$ cat src/rtl/matrix_mul_pkg.sv
// Shared types and helpers for the sequential NxN matrix multiplier.
// Covers the FSM state encoding, packed-element indexing and accumulator sizing.
package matrix_mul_pkg;

    typedef enum logic [1:0] {
        IDLE = 2'd0,
        MAC  = 2'd1,
        DONE = 2'd2
    } state_t;

    // Bit offset of element (i,j); row 0, col 0 occupies the MSBs of the packed vector.
    function automatic int elem_lsb(input int i, input int j, input int n, input int ew);
        return (n * n - 1 - (i * n + j)) * ew;
    endfunction

    // An N-term dot product of W-bit operands fits in 2*W+clog2(N) bits; keep at least one guard bit.
    function automatic int acc_width(input int w, input int n);
        return 2 * w + ((n > 1) ? $clog2(n) : 1);
    endfunction

    localparam int DEFAULT_N     = 2;
    localparam int DEFAULT_W     = 8;
    localparam int DEFAULT_ACC_W = acc_width(DEFAULT_W, DEFAULT_N);

endpackage

$ cat src/rtl/matrix_mul_seq_if.sv
// Operand-in / result-out handshake bundle of the sequential matrix multiplier.
// The loader-side driver uses the master modport; the multiplier uses slave.
interface matrix_mul_seq_if #(
    parameter int N     = 2,
    parameter int W     = 8,
    parameter int OUT_W = 8
);
    logic                 in_valid;
    logic                 in_ready;
    logic [N*N*W-1:0]     A;
    logic [N*N*W-1:0]     B;
    logic                 out_valid;
    logic                 out_ready;
    logic [N*N*OUT_W-1:0] Res;

    modport master (
        output in_valid, A, B, out_ready,
        input  in_ready, out_valid, Res
    );

    modport slave (
        input  in_valid, A, B, out_ready,
        output in_ready, out_valid, Res
    );
endinterface

$ cat src/rtl/matrix_mul_seq_mac_unit.sv
// Single shared multiply-accumulate: registered accumulator, combinational acc + a*b.
// The accumulator is wide enough that a full dot product never wraps internally.
module mac_unit #(
    parameter int W      = 8,
    parameter int ACC_W  = 17,
    parameter int SIGNED = 0
) (
    input  logic             clk,
    input  logic             rst,
    input  logic             clr,
    input  logic             en,
    input  logic [W-1:0]     a,
    input  logic [W-1:0]     b,
    output logic [ACC_W-1:0] sum
);

    logic [ACC_W-1:0] acc;
    logic [ACC_W-1:0] prod;

    // Operands are widened to the accumulator width first so the low ACC_W bits are exact.
    if (SIGNED != 0) begin : g_signed
        logic signed [ACC_W-1:0] a_ext;
        logic signed [ACC_W-1:0] b_ext;
        assign a_ext = ACC_W'($signed(a));
        assign b_ext = ACC_W'($signed(b));
        assign prod  = a_ext * b_ext;
    end else begin : g_unsigned
        assign prod = ACC_W'(a) * ACC_W'(b);
    end

    assign sum = acc + prod;

    // clr wins over en so the last term of a dot product can be consumed and cleared together.
    always_ff @(posedge clk) begin
        if (rst) begin
            acc <= '0;
        end else if (clr) begin
            acc <= '0;
        end else if (en) begin
            acc <= sum;
        end
    end

endmodule

$ cat src/rtl/matrix_mul_seq.sv
// Sequential NxN matrix multiplier: latches A/B on a handshake, walks i/j/k through one
// shared MAC (N^3 cycles), then presents Res until the consumer accepts it.
module matrix_mul_seq
    import matrix_mul_pkg::*;
#(
    parameter int N      = 2,
    parameter int W      = 8,
    parameter int OUT_W  = 8,
    parameter int SIGNED = 0
) (
    input  logic           clk,
    input  logic           rst,
    matrix_mul_seq_if.slave bus
);

    localparam int ACC_W = acc_width(W, N);
    localparam int IDX_W = (N > 1) ? $clog2(N) : 1;
    localparam logic [IDX_W-1:0] LAST = IDX_W'(N - 1);

    state_t state;
    state_t state_next;

    logic [IDX_W-1:0]     i;
    logic [IDX_W-1:0]     j;
    logic [IDX_W-1:0]     k;
    logic [N*N*W-1:0]     a_reg;
    logic [N*N*W-1:0]     b_reg;
    logic [N*N*OUT_W-1:0] res_reg;

    logic             load;
    logic             mac_clr;
    logic             mac_en;
    logic             in_ready;
    logic             out_valid;
    logic             last_k;
    logic             last_step;
    logic [W-1:0]     a_elem;
    logic [W-1:0]     b_elem;
    logic [ACC_W-1:0] mac_sum;
    logic [OUT_W-1:0] res_elem;

    assign a_elem    = a_reg[elem_lsb(int'(i), int'(k), N, W) +: W];
    assign b_elem    = b_reg[elem_lsb(int'(k), int'(j), N, W) +: W];
    assign last_k    = (k == LAST);
    assign last_step = last_k && (i == LAST) && (j == LAST);

    // Narrower results keep the low bits; wider results are sign- or zero-extended.
    if (OUT_W <= ACC_W) begin : g_trunc
        assign res_elem = mac_sum[OUT_W-1:0];
    end else if (SIGNED != 0) begin : g_sext
        assign res_elem = OUT_W'($signed(mac_sum));
    end else begin : g_zext
        assign res_elem = OUT_W'(mac_sum);
    end

    mac_unit #(
        .W      (W),
        .ACC_W  (ACC_W),
        .SIGNED (SIGNED)
    ) u_mac (
        .clk (clk),
        .rst (rst),
        .clr (mac_clr),
        .en  (mac_en),
        .a   (a_elem),
        .b   (b_elem),
        .sum (mac_sum)
    );

    always_ff @(posedge clk) begin
        if (rst) begin
            state <= IDLE;
        end else begin
            state <= state_next;
        end
    end

    always_comb begin
        state_next = state;
        load       = 1'b0;
        mac_clr    = 1'b0;
        mac_en     = 1'b0;
        in_ready   = 1'b0;
        out_valid  = 1'b0;
        case (state)
            IDLE: begin
                in_ready = 1'b1;
                if (bus.in_valid) begin
                    load       = 1'b1;
                    mac_clr    = 1'b1;
                    state_next = MAC;
                end
            end
            MAC: begin
                mac_en  = 1'b1;
                mac_clr = last_k;
                if (last_step) begin
                    state_next = DONE;
                end
            end
            DONE: begin
                out_valid = 1'b1;
                if (bus.out_ready) begin
                    state_next = IDLE;
                end
            end
            default: begin
                state_next = IDLE;
            end
        endcase
    end

    // Operands are captured only at accept; each finished dot product lands in Res(i,j).
    always_ff @(posedge clk) begin
        if (rst) begin
            a_reg   <= '0;
            b_reg   <= '0;
            res_reg <= '0;
            i       <= '0;
            j       <= '0;
            k       <= '0;
        end else if (load) begin
            a_reg <= bus.A;
            b_reg <= bus.B;
            i     <= '0;
            j     <= '0;
            k     <= '0;
        end else if (state == MAC) begin
            if (last_k) begin
                res_reg[elem_lsb(int'(i), int'(j), N, OUT_W) +: OUT_W] <= res_elem;
                k <= '0;
                if (j == LAST) begin
                    j <= '0;
                    i <= (i == LAST) ? '0 : i + 1'b1;
                end else begin
                    j <= j + 1'b1;
                end
            end else begin
                k <= k + 1'b1;
            end
        end
    end

    assign bus.in_ready  = in_ready;
    assign bus.out_valid = out_valid;
    assign bus.Res       = res_reg;

endmodule

$ cat src/flat_wrapper.sv
// flat-port wrapper written by rule: the top's interface ports become plain ports
module matrix_mul_seq_flat import matrix_mul_pkg::*;
#(
    parameter int N      = 2,
    parameter int W      = 8,
    parameter int OUT_W  = 8,
    parameter int SIGNED = 0
)
  (clk, rst, bus_in_valid, bus_A, bus_B, bus_out_ready, bus_in_ready, bus_out_valid, bus_Res);
  matrix_mul_seq_if #(.N(N), .W(W), .OUT_W(OUT_W)) bus_i ();
  input  logic clk;
  input  logic rst;
  input wire logic [$bits(bus_i.in_valid)-1:0] bus_in_valid;
  input wire logic [$bits(bus_i.A)-1:0] bus_A;
  input wire logic [$bits(bus_i.B)-1:0] bus_B;
  input wire logic [$bits(bus_i.out_ready)-1:0] bus_out_ready;
  output wire logic [$bits(bus_i.in_ready)-1:0] bus_in_ready;
  output wire logic [$bits(bus_i.out_valid)-1:0] bus_out_valid;
  output wire logic [$bits(bus_i.Res)-1:0] bus_Res;
  assign bus_i.in_valid = bus_in_valid;
  assign bus_i.A = bus_A;
  assign bus_i.B = bus_B;
  assign bus_i.out_ready = bus_out_ready;
  assign bus_in_ready = bus_i.in_ready;
  assign bus_out_valid = bus_i.out_valid;
  assign bus_Res = bus_i.Res;
  matrix_mul_seq #(.N(N), .W(W), .OUT_W(OUT_W), .SIGNED(SIGNED)) u_core (.clk(clk), .rst(rst), .bus(bus_i));
endmodule
$ cat config.mk
export PLATFORM = asap7
export DESIGN_NAME = matrix_mul_seq_flat
export DESIGN_NICKNAME = d
export VERILOG_FILES = /design/src/rtl/matrix_mul_pkg.sv /design/src/rtl/matrix_mul_seq_if.sv /design/src/rtl/matrix_mul_seq_mac_unit.sv /design/src/rtl/matrix_mul_seq.sv /design/src/flat_wrapper.sv
export SDC_FILE = /design/constraint.sdc
export NUM_CORES = 1
export LEC_CHECK = 0
export BUFFER_PORTS_ARGS = -buffer_cell BUFx2_ASAP7_75t_R
export CAP_MARGIN = 10
export CORE_ASPECT_RATIO = 1.25
export CORE_UTILIZATION = 54
export CORNER = BC
export CTS_BUF_LIST = BUFx4_ASAP7_75t_R BUFx8_ASAP7_75t_R
export DETAILED_ROUTE_END_ITERATION = 10
export GPL_TIMING_DRIVEN = 1
export PLACE_DENSITY = 0.8
export SKIP_CTS_REPAIR_TIMING = 1
export SYNTH_ARGS = -nofsm -noshare
export SYNTH_HDL_FRONTEND = slang
export SYNTH_SLANG_ARGS = --single-unit
$ cat constraint.sdc
# times in ps, capacitances in fF
create_clock -name clk -period 490 [get_ports clk]
set_input_delay 98 -clock clk [delete_from_list [all_inputs] [get_ports clk]]
set_output_delay 98 -clock clk [all_outputs]
set_load 0.5 [all_outputs]
After elaboration in Yosys (flattened, before gate mapping)
Index checks and enable logic that the tools add are counted.
Word-level totals
  register bits after elaboration: 118
  input port bits: 68
  word-level logic and storage cells: 53
Operators by class
  $add $sub $neg: 11
  $mul: 1
  equal/unequal tests: 5
  shift operators: 4
  multiplexer cells: 14
  bitwise logic cells: 1
  reductions and logical operators: 9
Operators by type and width (number)
  subtractor 3 x 29 -> 29 bit, first input constant: 3
  indexed part select 32 x 32 -> 8 bit: 2
  negator 32 -> 33 bit: 1
  variable shift 8 x 33 -> 32 bit, first input constant: 1
  indexed part select 8 x 33 -> 32 bit: 1
  bitwise mux 32 bit: 1
  adder 17 x 16 -> 17 bit: 1
  multiplier 8 x 8 -> 16 bit: 1
  adder 2 x 1 -> 3 bit: 3
  AND reduction 3 bit: 3
  2-to-1 mux 1 bit: 8
  2-to-1 mux 2 bit: 3
  one-hot mux 2 bit (3 select lines): 1
  inequality test 2 bit, second input constant: 2
  OR reduction 2 bit: 2
  adder 1 bit, second input constant: 3
  == test 2 x 1 -> 1 bit, second input constant: 1
  == test 2 bit, second input constant: 1
  logical AND 1 bit: 2
  logical NOT 2 bit: 1
  inequality test 2 x 1 -> 1 bit, second input constant: 1
  one-hot mux 1 bit (2 select lines): 1
  AND reduction 2 bit: 1
  NOT 1 bit: 1

Logic depth before layout (Yosys ltp)
  depth after elaboration: 7
  depth in mapped cells: 24

Hierarchy
A second synthesis with hierarchy kept.
Second synthesis, totals
  cell total of the unflattened synthesis: 920
  area total of the unflattened synthesis: 113.243 µm²
Modules (own cells, without submodules)
  matrix_mul_seq: times used 1, cells an instance 520, area each 66.820 µm², sequential area each 29.452 µm²
  mac_unit: times used 1, cells an instance 400, area each 46.423 µm², sequential area each 4.957 µm²

Worst setup path before layout
Ideal clock, no wire load.
  path kind: register -> register
  start point: register u_core.j
  end point: register u_core.u_mac.acc[7]
  library setup time: 15.2 ps
  arrival time: 547.5 ps
  slack: -72.7 ps
  cell stages (with the launch flop): 25
  path buffers: 3
  clock period less this slack: 562.7 ps
  cell sequence: DFFHQNx1 > BUFx6f > INVx2 > BUFx3 > OA211x2 > OR2x2 > BUFx2 > OAI21x1 > XOR2x2 > XNOR2x2 > FAx1 > FAx1 > INVx1 > FAx1 > XNOR2x2 > XNOR2x2 > XNOR2x2 > XNOR2x2 > XNOR2x2 > XNOR2x1 > XNOR2x1 > XNOR2x1 > XNOR2x1 > OA21x2 > NOR2x2
On the way
  word-level cells in the longest chain between the ends: 5
RTL lines
  from (decl): RTL line matrix_mul_seq.sv:24  | logic [IDX_W-1:0] j;
  from (signal assigned): RTL line matrix_mul_seq.sv:136  | j <= j + 1'b1;
  adder 2 x 1 -> 3 bit: RTL line matrix_mul_pkg.sv:13  | return (n * n - 1 - (i * n + j)) * ew;
  subtractor 3 x 29 -> 29 bit: RTL line matrix_mul_pkg.sv:13
  indexed part select 32 x 32 -> 8 bit: RTL line matrix_mul_seq.sv:43  | assign b_elem = b_reg[elem_lsb(int'(k), int'(j), N, W) +: W];
  multiplier 8 x 8 -> 16 bit: RTL line matrix_mul_seq_mac_unit.sv:28  | assign prod = ACC_W'(a) * ACC_W'(b);
  adder 17 x 16 -> 17 bit: RTL line matrix_mul_seq_mac_unit.sv:31  | assign sum = acc + prod;
  to (signal assigned): RTL line matrix_mul_seq_mac_unit.sv:40  | acc <= sum;
  to (decl): RTL line matrix_mul_seq_mac_unit.sv:17  | logic [ACC_W-1:0] acc;
No other way between the ends.
A chain may end at the register's enable or synchronous reset.

Worst setup path after layout
  start point: register u_core.k
  end point: register u_core.res_reg[15] (netlist: u_core.bus.Res[15])
On the way
  word-level cells in the longest chain between the ends: 7
RTL lines
  from (decl): RTL line matrix_mul_seq.sv:25  | logic [IDX_W-1:0] k;
  from (signal assigned): RTL line matrix_mul_seq.sv:139  | k <= k + 1'b1;
  adder 2 x 1 -> 3 bit: RTL line matrix_mul_pkg.sv:13
  subtractor 3 x 29 -> 29 bit: RTL line matrix_mul_pkg.sv:13
  indexed part select 32 x 32 -> 8 bit, on equally long branches: RTL line matrix_mul_seq.sv:42, matrix_mul_seq.sv:43
  multiplier 8 x 8 -> 16 bit: RTL line matrix_mul_seq_mac_unit.sv:28
  adder 17 x 16 -> 17 bit: RTL line matrix_mul_seq_mac_unit.sv:31
  indexed part select 8 x 33 -> 32 bit: RTL line matrix_mul_seq.sv:130  | res_reg[elem_lsb(int'(i), int'(j), N, OUT_W) +: OUT_W] <= res_elem;
  bitwise mux 32 bit: RTL line matrix_mul_seq.sv:130
  to (signal, indexed assignment): RTL line matrix_mul_seq.sv:130
  to (decl): RTL line matrix_mul_seq.sv:28  | logic [N*N*OUT_W-1:0] res_reg;
Several ways; a longest one is shown, not always the timed one.

==> flow_summary.yaml <==
floorplan:
  ios: 102
  start_util_pct: 55.1
  die_h_um: 16.2
  core_um2: 159
  die-area_um2: 218
  die_x_um: 13.4
  rows: 52
logic_synthesis:
  synth_ff_type: "DFFHQNx1"
  synthArstFlopShare_pct: 0
  yosys_warnings: 1
  ys_seq_area_share_pct: 36.2
  synth-compound-area-share_pct: 22.6
  avgSynthCellArea_um2: 0.133
  syn_inst: 661
  synth_area_um2: 87.7
  yosys.cell_types.count: 37
  synthAdderAreaFrac_pct: 4.24
  synth-simple-area-share_pct: 21.4
  synthXorXnorAreaFrac_pct: 6.73
  synth_nets: 744
  synth_seq_cells: 109
  synth_comb_area_leader: "compound AO/OA/AOI/OAI gates"
clock_network:
  clkSinkCount: 109
  cts_buffers: 9
  cts_htree_levels: 3
  clk_latency_ps: 54
  clockBufferDepth: 2
  cts_tree: "built"
  path_clk_slew_ps: 25
  cts-root-buf: "BUFx4"
timing:
  max-slew-margin-rel_pct: 45.3
  finalSetupViolCount: 5
  finalCritPeriodShare_pct: 110
  hold_viol: 0
  slew_viol_final: 0
  finalSetupTns_ps: -244
  fin_hold_ws_ps: 52.9
  fmax_mhz: 1850
  setup_ws_ps: -49.5
  min_period_ps: 539
  rsz0062_at_grt: "true"
  worstMarginPinSlew_ps: 175
  finClkSkew_ps: 4.92
finish:
  drive_gt1_share_pct: 54.5
  nNetsFinal: 896
  n_antenna_cell: 0
  area_growth_syn_to_layout_pct: 19.4
  n_fill_cell: 791
  finish.utilization_pct: 65.8
worst_setup_path:
  worstPathCellList: "BUFx3 > NAND2x1 > OA211x2 > AO21x1 > NAND2x2 > FAx1 > BUFx3 > XNOR2x2 > XNOR2x2 > FAx1 > INVx1 > FAx1 > XNOR2x2 > XNOR2x2 > XNOR2x2 > XNOR2x2 > XNOR2x2 > XNOR2x1 > XNOR2x1 > XNOR2x1 > XNOR2x1 > OA21x2 > NOR2x2"
  cp.arrival_ps: 585
  reg2reg_from: "u_core.k"
  critPathLaunchType: "register"
  critPathRequiredTime_ps: 535
  r2r-end: "u_core.bus.Res[15]"
  critical-path-top-delay-family: "XOR/XNOR gates"
  crit_type: "reg2reg"
  cp_slowest_stage_delay_ps: 49
  r2r_slack_ps: -49
  r2r_cells: 23
  critical_path_peak_fanout: 16
  worstSetupEndpointType: "register"
  crit_path_top_delay_cell: "DFFHQNx2"
  path_buf_inv: 3
  path_common_cell: "XNOR2x2"
global_routing:
  grt_pass1_wl_um: 2780
  grt_max_degree: 68
  grt_usage_pct: 9.89
  overflow: 0
  first_global_vias: 6122
route:
  wl_m3_um: 914
  vias: 6113
  post_drt_via_cell_ratio: 6.63
  final_antenna_net_count: 0
  drtIter0Drc: 233
  drc_errors: 0
  wl_m2_um: 573
  wl_m4_um: 124
  first_pass_iters: 4
  wire_per_inst_um: 1.85
  wirelength_um: 1700
run:
  maxCapViolCount: 0
outcome:
  status: "finished, violations left"
  violations: "setup timing"
min_path:
  min_path_cells: 2
  hold_path_class: "reg2reg"
  min_from: "u_core.b_reg[8]"
  hold_end: "u_core.b_reg[8]"
place:
  dpl_worst_slack_ps: -50.0
  globalplace.congestion: 0.587
  dp_hpwl_um: 1360
  portBuffers: 101
pwr:
  ir_drop_mv: 2.79
  power.leakage_nw: 72.1
  p_per_area_nw_per_um2: 8330
## placed cells by master (no fill, tap or decap), types with 5 or more instances in the layout
| cell | netlist | routed |
|---|---|---|
| MAJx2 | 5 | 5 |
| OR2x2 | 38 | 38 |
| INVx1 | 75 | 75 |
| BUFx2 | 38 | 101 |
| XNOR2x2 | 20 | 20 |
| OA21x2 | 7 | 7 |
| BUFx4 | 0 | 9 |
| NAND2x1 | 126 | 123 |
| DFFHQNx1 | 109 | 108 |
| NOR2x2 | 5 | 5 |
| OA211x2 | 123 | 123 |
| FAx1 | 15 | 15 |
| NAND2x2 | 2 | 5 |
| XOR2x2 | 7 | 7 |
| XNOR2x1 | 7 | 7 |
| NOR2x1 | 5 | 5 |
| AND2x2 | 17 | 17 |
| OAI22x1 | 6 | 6 |
| AO21x1 | 8 | 8 |
| AND3x1 | 7 | 7 |
| BUFx3 | 2 | 87 |
| AO211x2 | 8 | 8 |
## logic make-up after synthesis
family                   after synthesis
AO/OA/AOI/OAI                        162
XOR/XNOR                              36
adder cells (fa/ha/maj)               20
buffers and inverters                126
flip-flops                           109
AND/OR/NAND/NOR                      208
## layout make-up
type / count / area, µm² / share of cell area [%]
Clock buffer: 9 / 0.919 / 0.877
Clock inverter: 7 / 1.90 / 1.81
Inverter: 77 / 3.41 / 3.26
Multi-Input combinational cell: 426 / 48.4 / 46.2
Sequential cell: 109 / 31.8 / 30.4
Tap cell: 104 / 3.03 / 2.90
Timing Repair Buffer: 190 / 15.3 / 14.6
## cells in the mapped netlist, types with 8 or more instances
cell type	count	area, µm²
AO21x1	8	0.700
OA211x2	123	14.3
FAx1	15	3.06
AND2x2	17	1.49
INVx1	75	3.28
DFFHQNx1	109	31.8
XNOR2x2	20	3.21
NAND2x1	126	11.0
OR2x2	38	3.32
AO211x2	8	1.87
BUFx2	38	2.77
## report_power, final
group / internal, mW / switching, mW / leakage [nW]
Sequential: 0.358 / 0.0141 / 17.7
Combinational: 0.165 / 0.138 / 52.9
Clock: 0.0604 / 0.135 / 1.42
Total: 0.584 / 0.287 / 72.1
## worst max-delay path by stage
stage | to | cells past startpoint | slack, ps | start
2_1_floorplan | u_core.bus.Res[15] | 24 | -57 | u_core.k
3_3_place_gp | u_core.bus.Res[15] | 22 | -44 | u_core.k
3_5_place_dp | u_core.bus.Res[15] | 22 | -50 | u_core.k
4_1_cts | u_core.bus.Res[15] | 22 | -48 | u_core.k
5_1_grt | u_core.bus.Res[15] | 23 | -65 | u_core.k
6_report | u_core.bus.Res[15] | 23 | -49 | u_core.k
## layer usage
layer / vias up / track usage [%] / part of all wire [%]
M3: 339 / 21.7 / 54
M6: 0 / 0 / 0
M4: 86 / 2.62 / 7.3
M2: 3237 / 19.5 / 34
M1: 2451 / - / -
M7: - / 0 / 0
M5: 0 / 4.09 / 5.4
## stage by stage
stage	cells	power (mW)	cell area [µm²]
6_report	922	0.872	105
5_1_grt	922	0.895	105
4_1_cts	921	0.871	105
3_5_place_dp	905	0.687	102
3_3_place_gp	905	0.682	102
2_1_floorplan	661	0.621	88.1
## tightest hold or removal path, delay by kind of cell (launching register included)
kind                   cells  cell delay (ps)
AO/OA/AOI/OAI              1               22
flip-flops                 1               37
buffers and inverters      1                7
Power figures use the tool's default switching activity.
